## config.mk

```make
export PLATFORM = asap7
export DESIGN_NAME = demultiplexer_4_buffered
export DESIGN_NICKNAME = d
export VERILOG_FILES = /design/src/rtl/demultiplexer_4_buffered_pkg.sv /design/src/rtl/demux_slot.sv /design/src/rtl/demultiplexer_4_buffered.sv
export SDC_FILE = /design/constraint.sdc
export NUM_CORES = 1
export LEC_CHECK = 0
export ABC_CLOCK_PERIOD_IN_PS = 390
export BUFFER_PORTS_ARGS = -buffer_cell BUFx2_ASAP7_75t_R
export CAP_MARGIN = 30
export CORE_AREA = 1.5 1.5 16.8 17
export CORNER = WC
export CTS_BUF_LIST = BUFx16f_ASAP7_75t_R
export CTS_CLUSTER_DIAMETER = 25
export CTS_CLUSTER_SIZE = 20
export DETAILED_ROUTE_END_ITERATION = 10
export DIE_AREA = 0 0 18.3 18.5
export HOLD_SLACK_MARGIN = 5.0
export PLACE_DENSITY = 0.76
export SLEW_MARGIN = 20
export SYNTH_ARGS = -nofsm -noshare
export SYNTH_HDL_FRONTEND = slang
export SYNTH_SLANG_ARGS = --single-unit
```

## constraint.sdc

```tcl
# times in ps, capacitances in fF
create_clock -name clock -period 390 [get_ports clock]
set_input_delay 39 -clock clock [delete_from_list [all_inputs] [get_ports clock]]
set_output_delay 39 -clock clock [all_outputs]
set_load 2 [all_outputs]
```

## src/rtl/demultiplexer_4_buffered_pkg.sv

```systemverilog
// Shared constants for the buffered 4-way demultiplexer: channel indices,
// default widths and the select decoder.
package demultiplexer_4_buffered_pkg;

    localparam int DEFAULT_WIDTH     = 32;
    localparam int DEFAULT_CNT_WIDTH = 8;

    localparam logic [1:0] SEL_CH0 = 2'd0;
    localparam logic [1:0] SEL_CH1 = 2'd1;
    localparam logic [1:0] SEL_CH2 = 2'd2;
    localparam logic [1:0] SEL_CH3 = 2'd3;

    function automatic logic [3:0] selDecode(input logic [1:0] sel);
        logic [3:0] oneHot;
        // NOTE: assign a default before the case so no path leaves the result unassigned (no latch).
        oneHot = 4'b0000;
        case (sel)
            SEL_CH0: oneHot = 4'b0001;
            SEL_CH1: oneHot = 4'b0010;
            SEL_CH2: oneHot = 4'b0100;
            SEL_CH3: oneHot = 4'b1000;
            default: oneHot = 4'b0000;
        endcase
        return oneHot;
    endfunction

endpackage

```

## src/rtl/demux_slot.sv

```systemverilog
// One-entry output register with a valid/ready handshake. A load in the
// same cycle as a drain replaces the word and keeps valid set.
module demux_slot
    import demultiplexer_4_buffered_pkg::*;
#(
    parameter int WIDTH = DEFAULT_WIDTH
) (
    input  logic             clock,
    input  logic             reset,
    input  logic             load,
    input  logic [WIDTH-1:0] inData,
    input  logic             outReady,
    output logic             valid,
    output logic [WIDTH-1:0] outData,
    output logic             canLoad
);

    assign canLoad = ~valid | outReady;

    always_ff @(posedge clock) begin
        if (reset) begin
            // NOTE: the data register is reset too, because consumers expect zeros on every channel after reset.
            valid   <= 1'b0;
            outData <= '0;
        end else if (load) begin
            // NOTE: non-blocking so every register updates from pre-edge values.
            valid   <= 1'b1;
            outData <= inData;
        end else if (outReady) begin
            valid   <= 1'b0;
        end
    end

endmodule

```

## src/rtl/demultiplexer_4_buffered.sv

```systemverilog
// Routes one word to one of four buffered channels by sel. It holds the select
// decode, the in_ready mux and the wrapping count of accepted words.
module demultiplexer_4_buffered
    import demultiplexer_4_buffered_pkg::*;
#(
    parameter int WIDTH     = DEFAULT_WIDTH,
    parameter int CNT_WIDTH = DEFAULT_CNT_WIDTH
) (
    input  logic                 clock,
    input  logic                 reset,
    input  logic                 enable,
    input  logic [1:0]           sel,
    input  logic [WIDTH-1:0]     in_data,
    input  logic                 in_valid,
    output logic                 in_ready,
    output logic [WIDTH-1:0]     out_data_0,
    output logic [WIDTH-1:0]     out_data_1,
    output logic [WIDTH-1:0]     out_data_2,
    output logic [WIDTH-1:0]     out_data_3,
    output logic [3:0]           out_valid,
    input  logic [3:0]           out_ready,
    output logic [CNT_WIDTH-1:0] accept_count
);

    logic [3:0]       selOneHot;
    logic [3:0]       slotLoad;
    logic [3:0]       slotCanLoad;
    logic             accept;
    logic [WIDTH-1:0] slotData [4];

    assign selOneHot = selDecode(sel);
    // Readiness looks only at the selected slot, so other channels never block input.
    assign in_ready  = enable & slotCanLoad[sel];
    assign accept    = in_valid & in_ready;
    assign slotLoad  = selOneHot & {4{accept}};

    for (genvar k = 0; k < 4; k++) begin : gSlot
        demux_slot #(.WIDTH(WIDTH)) uSlot (
            .clock    (clock),
            .reset    (reset),
            .load     (slotLoad[k]),
            .inData   (in_data),
            .outReady (out_ready[k]),
            .valid    (out_valid[k]),
            .outData  (slotData[k]),
            .canLoad  (slotCanLoad[k])
        );
    end

    assign out_data_0 = slotData[0];
    assign out_data_1 = slotData[1];
    assign out_data_2 = slotData[2];
    assign out_data_3 = slotData[3];

    always_ff @(posedge clock) begin
        if (reset) begin
            accept_count <= '0;
        end else if (accept) begin
            accept_count <= accept_count + CNT_WIDTH'(1);
        end
    end

endmodule

```

==> impl_metrics.env, run 1 <==
export IMPL_outcome="finished, violations left"
export IMPL_violations="negative setup slack"
export IMPL_die_h_um=18.5
export IMPL_worstPathRequired_ps=351
export IMPL_worst_setup_path_type="register to output port"
export IMPL_vias=6215
export IMPL_maxSlewHeadroom=0.543
export IMPL_instances_no_fill=954
export IMPL_cp_num_buf_inv=2
export IMPL_power_density_nw_per_um2=8120
export IMPL_synthCells=776
export IMPL_ys_types=20
export IMPL_holdCritPathClass="primary input to register"
export IMPL_drtIter0Drc=191
export IMPL_numCtsBuffers=17
export IMPL_die_area_um2=339
export IMPL_grt_pass1_wl_um=3070
export IMPL_start_util=0.399
export IMPL_cts_tree="done"
export IMPL_wire_per_inst_um=2.06
export IMPL_io_pins=183
export IMPL_critPathTopFamily="compound AO/OA/AOI/OAI gates"
export IMPL_ctsLongestPathBuffers=2
export IMPL_worstRegToRegCells=6
export IMPL_drtAntennaViolNets=0
export IMPL_post_route_min_period_ps=395
export IMPL_seq_area_um2=40.8
export IMPL_hold_violations=0
export IMPL_final_core_util=0.456
export IMPL_grt_util_m3=0.130
export IMPL_critPathMostFrequentCell="BUFx6f"
export IMPL_gp_congestion=0.528
export IMPL_postPlaceCellArea_um2=97.2
export IMPL_drive_gt1_frac=0.469
export IMPL_dp_slack_ps=14.0
export IMPL_yosysWarnings=1
export IMPL_finalCritPeriodShare=1.01
export IMPL_gr_usage_m2=0.158
export IMPL_drv_cap=0
export IMPL_grt_util_all_layers=0.0698
export IMPL_ys_seq_area_frac=0.443
export IMPL_routed_wl_um=1970
export IMPL_cts_sinks=140
export IMPL_fp_row_count=56
export IMPL_design_core_area_um2=231
export IMPL_p_leak_uw=1.56
export IMPL_maxSlewViolCount=0
export IMPL_setup_slack_ps=-5.40
export IMPL_grt_max_degree=53
export IMPL_whs_ps=13.6
export IMPL_cts_root_buffer="BUFx16f"
export IMPL_busiest_layer="M2"
export IMPL_first_pass_iters=4
export IMPL_fill_cells=1148
export IMPL_cp_arrival_ps=356
export IMPL_hpwl_um=1430
export IMPL_area_delta_synth_final_pct=14.5
export IMPL_clock_latency_ps=84
export IMPL_peakVddDrop_mv=3.97
export IMPL_synth_seq_cells=140
export IMPL_setup_viol_count_final=2
export IMPL_slowest_stage="DFFHQNx1"
export IMPL_synth_area_um2=92.1
export IMPL_chipWidth_um=18.3
export IMPL_synth_area_per_cell_um2=0.119
export IMPL_cp_end_kind="output port"
export IMPL_cp_max_fo=2
export IMPL_grt_remaining_overflow=0
export IMPL_fin_area_um2=105
export IMPL_cts_clk_slew_worst_paths_ps=17
export IMPL_io_buffers=182
export IMPL_fmax_ghz=2.53
export IMPL_syn_num_nets=818
export IMPL_grt_pass1_vias=5640
export IMPL_rsz0062_at_grt="true"
export IMPL_critPathLaunchType="register"
export IMPL_use_m4=0.0343
export IMPL_worstHoldPathCells=2
export IMPL_cts_max_level=4
export IMPL_fin_skew_ps=8.95
export IMPL_cp_cell_sequence="OR2x2 > OA21x2 > BUFx6f > OA211x2 > BUFx6f"
export IMPL_worst_pin_slew_ps=146
export IMPL_antenna_cells=0
export IMPL_drc_errors=0
export IMPL_via_per_inst=6.51
export IMPL_dp_cells=909
export IMPL_multi_input_comb_area_um2=31.4
export IMPL_nets=871
export IMPL_worst_path_stages=5
export IMPL_slowest_delay_ps=80
area by class of cell:
type	count	share of cell area
Clock buffer	18	0.0547
Clock inverter	14	0.0127
Inverter	145	0.0605
Multi-Input combinational cell	308	0.297
Sequential cell	140	0.387
Tap cell	112	0.0310
Timing Repair Buffer	217	0.157
synth_stat cells, drive strengths merged:
library cell | number | area, um^2
OR4 | 7 | 0.744
OA31 | 1 | 0.219
OA21 | 3 | 0.306
OR2 | 4 | 0.350
OA211 | 133 | 15.5
INV | 145 | 6.34
DFFHQN | 140 | 40.8
AND3 | 4 | 0.350
OAI21 | 4 | 0.467
BUF | 183 | 13.6
AOI21 | 3 | 0.350
AND2 | 1 | 0.0875
AO21 | 37 | 3.24
NOR2 | 8 | 0.700
AND4 | 1 | 0.117
NAND2 | 100 | 8.75
OR3 | 2 | 0.175
layer usage:
layer | share of wire | wire length (um)
M7 | 0 | 0
M6 | 0 | 0
M2 | 0.40 | 781
M4 | 0.10 | 206
M3 | 0.46 | 898
M5 | 0.042 | 82
power by group:
part	internal, uW	total, uW	switching (uW)	leakage [uW]
clock	259	418	159	0.145
combinational	37.2	77.4	39.2	1.05
sequential	354	361	6.61	0.362
total	650	856	204	1.56
cells in the final DEF (no fill, tap or decap), types with 2 or more instances in the layout:
cell      netlist  routed
OR2x2           4       4
AOI21x1         3       3
BUFx3           6       7
BUFx2         175     201
NOR2x1          8       8
OAI21x1         4       4
OR3x1           2       2
INVx5           0       4
AO21x1         37      37
BUFx16f         0      18
DFFHQNx1      140     140
INVx3           0       4
INVx2           0       5
OA211x2       133     133
AND3x1          4       4
OA21x2          3       3
NAND2x1       100     100
OR4x2           2       2
OR4x1           5       5
BUFx6f          2       7
INVx1         145     144
cells by family after synthesis:
group / Yosys count / share of synthesized area
buffers and inverters: 328 / 0.216
AO/OA/AOI/OAI: 181 / 0.218
flip-flops: 140 / 0.443
AND/OR/NAND/NOR: 127 / 0.122
path summary, 6_finish.rpt:
kind / to / slack (ps) / from
worst min-delay path: gSlot[1].uSlot.outData[26] / 14 / in_data[26]
worst max-delay path: in_ready / -5 / gSlot[3].uSlot.valid
worst max register to register: accept_count[6] / -0.6 / gSlot[0].uSlot.valid
worst min register to register: accept_count[7] / 103 / accept_count[7]
through the flow:
step	TNS, ps	power (uW)
2_1_floorplan	-20.8	430
3_3_place_gp	0	446
3_5_place_dp	0	446
4_1_cts	-20.1	861
5_1_grt	-27.4	877
6_report	-5.97	856
worst reg2reg max path, stage by stage, from the launching register on:
cell and delay [ps]:
DFFHQNx1 80, OR4x1 56, OA31x2 46, BUFx3 31
OA211x2 76, AO21x1 39, OA211x2 52
registers in the layout (all words and copies together) (netlist names):
register,flops
gSlot.uSlot.outData,128
accept_count,8
gSlot.uSlot.valid,4
timing repair:
item / CTS / global route
hold endpoints to repair: 4 / 0
resized for setup: 7 / 2
hold buffers: 5 / 0
cloned: 0 / 0
pin swaps: 2 / 5
setup buffers: 6 / 3
endpoints found under the setup margin: 1 / 9
Power figures use the tool's default switching activity.
==> run 2, diff against run 1 <==
--- a/config.mk
+++ b/config.mk
@@ -7,7 +7,6 @@
 export LEC_CHECK = 0
 export ABC_CLOCK_PERIOD_IN_PS = 390
 export BUFFER_PORTS_ARGS = -buffer_cell BUFx2_ASAP7_75t_R
-export CAP_MARGIN = 30
 export CORE_AREA = 1.5 1.5 16.8 17
 export CORNER = WC
 export CTS_BUF_LIST = BUFx16f_ASAP7_75t_R
@@ -17,6 +16,7 @@
 export DIE_AREA = 0 0 18.3 18.5
 export HOLD_SLACK_MARGIN = 5.0
 export PLACE_DENSITY = 0.76
+export SKIP_LAST_GASP = 1
 export SLEW_MARGIN = 20
 export SYNTH_ARGS = -nofsm -noshare
 export SYNTH_HDL_FRONTEND = slang
==> impl_metrics.env, run 2 (synthesis results as in run 1) <==
export IMPL_regMostFlops="gSlot.uSlot.outData"
export IMPL_area_delta_synth_final_pct=14.4
export IMPL_vias=6231
export IMPL_violations="negative setup slack"
export IMPL_wl_m3_um=898
export IMPL_grt_pass1_vias=5640
export IMPL_min_delay_start="in_data[26]"
export IMPL_worst_setup_path_type="register to output port"
export IMPL_routed_wl_um=1970
export IMPL_critPathLaunchType="register"
export IMPL_hpwl_um=1430
export IMPL_critPathTopFamily="compound AO/OA/AOI/OAI gates"
export IMPL_setup_viol_count_final=1
export IMPL_maxSlewHeadroom=0.541
export IMPL_fp_row_count=56
export IMPL_drv_cap=0
export IMPL_design_core_area_um2=231
export IMPL_fin_setup_tns_ps=-4.65
export IMPL_worstRegToRegCells=6
export IMPL_power_density_nw_per_um2=8120
export IMPL_rsz0062_at_grt="true"
export IMPL_cts_max_level=4
export IMPL_grt_pass1_wl_um=3070
export IMPL_worstReg2RegEnd="accept_count[6]"
export IMPL_io_pins=183
export IMPL_wl_m2_um=786
export IMPL_ff2ff_setup_slack_ps=2
export IMPL_slowest_delay_ps=80
export IMPL_wire_per_inst_um=2.07
export IMPL_final_cell_mix="BUFx2, INVx1, DFFHQNx1"
export IMPL_start_util=0.399
export IMPL_cts_sinks=140
export IMPL_cp_max_fo=2
export IMPL_io_buffers=182
export IMPL_clock_latency_ps=83
export IMPL_ctsLongestPathBuffers=2
export IMPL_fmax_ghz=2.53
export IMPL_hold_violations=0
export IMPL_cp_arrival_ps=356
export IMPL_cp_num_buf_inv=2
export IMPL_wl_m4_um=202
export IMPL_nets=870
export IMPL_worstHoldPathCells=2
export IMPL_grt_max_degree=53
export IMPL_largest_register_ffs=128
export IMPL_drive_gt1_frac=0.468
export IMPL_finalCritPeriodShare=1.01
export IMPL_outcome="finished, violations left"
export IMPL_drc_errors=0
export IMPL_worstPathRequired_ps=351
export IMPL_chipWidth_um=18.3
export IMPL_numCtsBuffers=17
export IMPL_drtAntennaViolNets=0
export IMPL_worst_pin_slew_ps=147
export IMPL_reg_largest_list="gSlot.uSlot.outData x128, accept_count x8, gSlot.uSlot.valid x4"
export IMPL_totalPowerFinal_uw=856
export IMPL_final_common_cell="BUFx2"
export IMPL_cts_clk_slew_worst_paths_ps=17
export IMPL_reg2reg_from="gSlot[0].uSlot.valid"
export IMPL_peakVddDrop_mv=3.97
export IMPL_antenna_cells=0
export IMPL_whs_endpoint="gSlot[1].uSlot.outData[26]"
export IMPL_die_h_um=18.5
export IMPL_cts_root_buffer="BUFx16f"
export IMPL_fin_skew_ps=8.08
export IMPL_gp_congestion=0.528
export IMPL_holdCritPathClass="primary input to register"
export IMPL_slowest_stage="DFFHQNx1"
export IMPL_maxSlewViolCount=0
export IMPL_drtIter0Drc=197
export IMPL_setup_slack_ps=-4.65
export IMPL_die_area_um2=339
export IMPL_via_per_inst=6.54
export IMPL_p_leak_uw=1.56
export IMPL_grt_util_all_layers=0.0698
export IMPL_cts_tree="done"
export IMPL_cp_end_kind="output port"
export IMPL_post_route_min_period_ps=395
export IMPL_first_pass_iters=4
export IMPL_critPathMostFrequentCell="BUFx6f"
export IMPL_grt_remaining_overflow=0
export IMPL_cp_cell_sequence="OR2x2 > OA21x2 > BUFx6f > OA211x2 > BUFx6f"
## run 2: changes by cell type in the layout (fill, tap and decap cells not counted), sizes merged
cell and change:
BUF -1
## run 2: metal layers
metal | GRT usage | part of all wire
M3 | 0.130 | 0.46
M2 | 0.158 | 0.40
M4 | 0.0343 | 0.10
M7 | 0 | 0
M6 | 0 | 0
M5 | 0.0198 | 0.042
## run 2: worst max-delay path by stage
stage                                    start         endpoint  slack, ps  cells past startpoint
after global routing      gSlot[3].uSlot.valid         in_ready        -16                      5
after floorplan           gSlot[0].uSlot.valid  accept_count[6]        -10                      7
after detailed placement  gSlot[0].uSlot.valid  accept_count[3]         14                      5
final                     gSlot[3].uSlot.valid         in_ready         -5                      5
after global placement    gSlot[0].uSlot.valid  accept_count[4]         21                      5
after CTS                 gSlot[0].uSlot.valid         in_ready        -11                      4
## run 2: area by class of cell
type | count | area (um^2)
Inverter | 145 | 6.39
Timing Repair Buffer | 216 | 16.4
Sequential cell | 140 | 40.8
Clock buffer | 18 | 5.77
Tap cell | 112 | 3.27
Clock inverter | 14 | 1.34
Multi-Input combinational cell | 308 | 31.4
Fill cell | 1146 | 126
## run 2: worst reg2reg max path, stage delays in order (launching register included)
cell and delay, ps:
DFFHQNx1 80, OR4x1 56, OA31x2 46, BUFx3 31, OA211x2 73, AO21x1 39, OA211x2 52
## run 2: where the power goes
part / switching [uW] / leakage, uW / internal (uW)
Clock: 159 / 0.145 / 259
Combinational: 39.2 / 1.05 / 37.1
Sequential: 6.61 / 0.362 / 354
Total: 204 / 1.56 / 650
## run 2: metrics by stage
| step | hold WS, ps | cell area [um^2] | setup WS, ps | utilization | cells |
|---|---|---|---|---|---|
| after detailed placement | 82.9 | 97.2 | 14.0 | 0.421 | 909 |
| final | 14.3 | 105 | -4.65 | 0.456 | 953 |
| after floorplan | 60.2 | 92.2 | -9.85 | - | 776 |
| after global routing | 10.5 | 105 | -16.1 | 0.456 | 953 |
| after global placement | 82.4 | 97.2 | 20.8 | 0.421 | 909 |
| after CTS | 11.6 | 105 | -10.9 | 0.455 | 951 |
## run 2: timing repair
action,4_1_cts,5_1_grt
pin swaps,2,4
hold endpoints to repair,4,0
cloned,0,0
setup buffers,6,2
endpoints found under the setup margin,1,30
resized for setup,5,4
hold buffers,5,0
==> run 3, diff against run 2 <==
--- a/config.mk
+++ b/config.mk
@@ -7,6 +7,7 @@
 export LEC_CHECK = 0
 export ABC_CLOCK_PERIOD_IN_PS = 390
 export BUFFER_PORTS_ARGS = -buffer_cell BUFx2_ASAP7_75t_R
+export CAP_MARGIN = 0
 export CORE_AREA = 1.5 1.5 16.8 17
 export CORNER = WC
 export CTS_BUF_LIST = BUFx16f_ASAP7_75t_R
==> constraint.sdc (replaced) <==
# times in ps, capacitances in fF
create_clock -name clock -period 390 [get_ports clock]
set_input_delay 39 -clock clock [delete_from_list [all_inputs] [get_ports clock]]
set_output_delay 39 -clock clock [all_outputs]
set_load 10 [all_outputs]
==> impl_metrics.env, run 3 (synthesis results as in run 1) <==
export IMPL_cts_sinks=140
export IMPL_grt_util_all_layers=0.0685
export IMPL_setup_slack_ps=-8.13
export IMPL_drive_gt1_frac=0.468
export IMPL_peakVddDrop_mv=3.93
export IMPL_cp_num_buf_inv=1
export IMPL_worstHoldPathCells=2
export IMPL_post_route_min_period_ps=398
export IMPL_min_delay_start="in_data[26]"
export IMPL_p_seq_frac=0.399
export IMPL_cts_clk_slew_worst_paths_ps=18
export IMPL_drc_errors=0
export IMPL_p_int_uw=663
export IMPL_whs_endpoint="gSlot[2].uSlot.outData[26]"
export IMPL_chipWidth_um=18.3
export IMPL_regMostFlops="gSlot.uSlot.outData"
export IMPL_power_frac_clock=0.474
export IMPL_clock_latency_ps=82
export IMPL_slowest_delay_ps=79
export IMPL_reg_largest_list="gSlot.uSlot.outData x128, accept_count x8, gSlot.uSlot.valid x4"
export IMPL_wire_per_inst_um=2.04
export IMPL_cts_tree="done"
export IMPL_swShare=0.266
export IMPL_routed_wl_um=1940
export IMPL_grt_pass1_wl_um=3010
export IMPL_grt_remaining_overflow=0
export IMPL_io_pins=183
export IMPL_antenna_cells=0
export IMPL_numCtsBuffers=17
export IMPL_maxSlewViolCount=0
export IMPL_pwr_share_comb=0.127
export IMPL_drtIter0Drc=163
export IMPL_holdCritPathClass="primary input to register"
export IMPL_largest_register_ffs=128
export IMPL_final_common_cell="BUFx2"
export IMPL_design_core_area_um2=231
export IMPL_drtAntennaViolNets=0
export IMPL_vias=6154
export IMPL_critPathLaunchType="register"
export IMPL_violations="negative setup slack"
export IMPL_fin_setup_tns_ps=-8.55
export IMPL_grt_pass1_vias=5503
export IMPL_p_leak_uw=1.56
export IMPL_cp_max_fo=2
export IMPL_finalCritPeriodShare=1.02
export IMPL_worstRegToRegCells=6
export IMPL_hold_violations=0
export IMPL_grt_max_degree=39
export IMPL_drv_cap=0
export IMPL_switchingPower_uw=240
export IMPL_via_per_inst=6.47
export IMPL_fill_cells=1113
export IMPL_worst_setup_path_type="register to output port"
export IMPL_final_core_util=0.457
export IMPL_final_cell_mix="BUFx2, INVx1, DFFHQNx1"
export IMPL_worstPathRequired_ps=351
export IMPL_gp_congestion=0.529
export IMPL_critPathTopFamily="compound AO/OA/AOI/OAI gates"
export IMPL_postPlaceCellArea_um2=97.4
export IMPL_fin_area_um2=106
export IMPL_worstReg2RegEnd="accept_count[6]"
export IMPL_first_pass_iters=3
export IMPL_wl_m4_um=195
export IMPL_fp_row_count=56
export IMPL_wl_m3_um=858
export IMPL_maxSlewHeadroom=0.621
export IMPL_die_h_um=18.5
export IMPL_cp_cell_sequence="OR4x1 > OA31x2 > OA211x2 > BUFx6f"
export IMPL_slowest_stage="DFFHQNx1"
export IMPL_cts_max_level=4
export IMPL_fin_skew_ps=7.32
export IMPL_wl_m2_um=804
export IMPL_seq_area_um2=40.8
export IMPL_nets=868
export IMPL_ff2ff_setup_slack_ps=-0.4
export IMPL_io_buffers=182
export IMPL_fmax_ghz=2.51
export IMPL_outcome="finished, violations left"
export IMPL_power_density_nw_per_um2=8570
export IMPL_cts_root_buffer="BUFx16f"
export IMPL_rsz0062_at_grt="true"
export IMPL_ctsLongestPathBuffers=2
export IMPL_reg2reg_from="gSlot[0].uSlot.valid"
export IMPL_worst_pin_slew_ps=121
export IMPL_cp_arrival_ps=359
export IMPL_start_util=0.399
export IMPL_cp_end_kind="output port"
export IMPL_setup_viol_count_final=2
export IMPL_area_delta_synth_final_pct=14.6
export IMPL_die_area_um2=339
export IMPL_hpwl_um=1400
export IMPL_instances_no_fill=951
export IMPL_dp_cells=910
export IMPL_multi_input_comb_area_um2=31.4
[run 3: final cells by class]
cell class	count	share of cell area
inverter	145	0.0605
clock inverter	13	0.0117
multi-input combinational	308	0.298
clock buffer	19	0.0577
timing repair buffer	214	0.155
sequential	140	0.387
tap	112	0.0309
[run 3: worst max path at each step]
stage | startpoint | to | slack, ps | cells past startpoint
after CTS | gSlot[0].uSlot.valid | in_ready | -9 | 4
after global routing | gSlot[0].uSlot.valid | in_ready | -20 | 4
after detailed placement | gSlot[0].uSlot.valid | accept_count[3] | 7 | 5
after floorplan | gSlot[0].uSlot.valid | accept_count[6] | -11 | 7
final | gSlot[0].uSlot.valid | in_ready | -8 | 4
after global placement | gSlot[0].uSlot.valid | accept_count[4] | 14 | 5
[run 3: stage by stage]
step                setup slack, ps  total power, uW  hold slack, ps
finish                        -8.13              905            15.2
global route                  -19.6              925            12.5
CTS                           -9.15              910            10.5
detailed placement             6.63              484            82.9
global placement               13.7              483            82.3
floorplan                     -10.6              467            60.2
[run 3: worst reg2reg max path, stage delays in order (launching register included)]
cell	delay [ps]
DFFHQNx1	79
OR4x1	55
OA31x2	44
BUFx2	33
OA211x2	75
AO21x1	41
OA211x2	52
[run 3: timing repair]
item | CTS | global route
setup buffers | 4 | 0
hold endpoints to repair | 4 | 0
hold buffers | 5 | 0
endpoints found under the setup margin | 1 | 20
resized for setup | 3 | 7
[run 3: metal layers]
layer  track usage  up-vias  part of all wire
M6               0        0                 0
M2           0.161     3224              0.41
M7               0        -                 0
M1               -     2448                 -
M5          0.0205        0             0.042
M3           0.124      382              0.44
M4          0.0312      100              0.10
[run 3: power groups by stage]
stage | Sequential [uW] | Combinational [uW] | Clock (uW)
finish | 361 | 115 | 429
global route | 361 | 120 | 444
global placement | 370 | 113 | 0
floorplan | 369 | 97.4 | 0
CTS | 361 | 115 | 433
detailed placement | 370 | 114 | 0
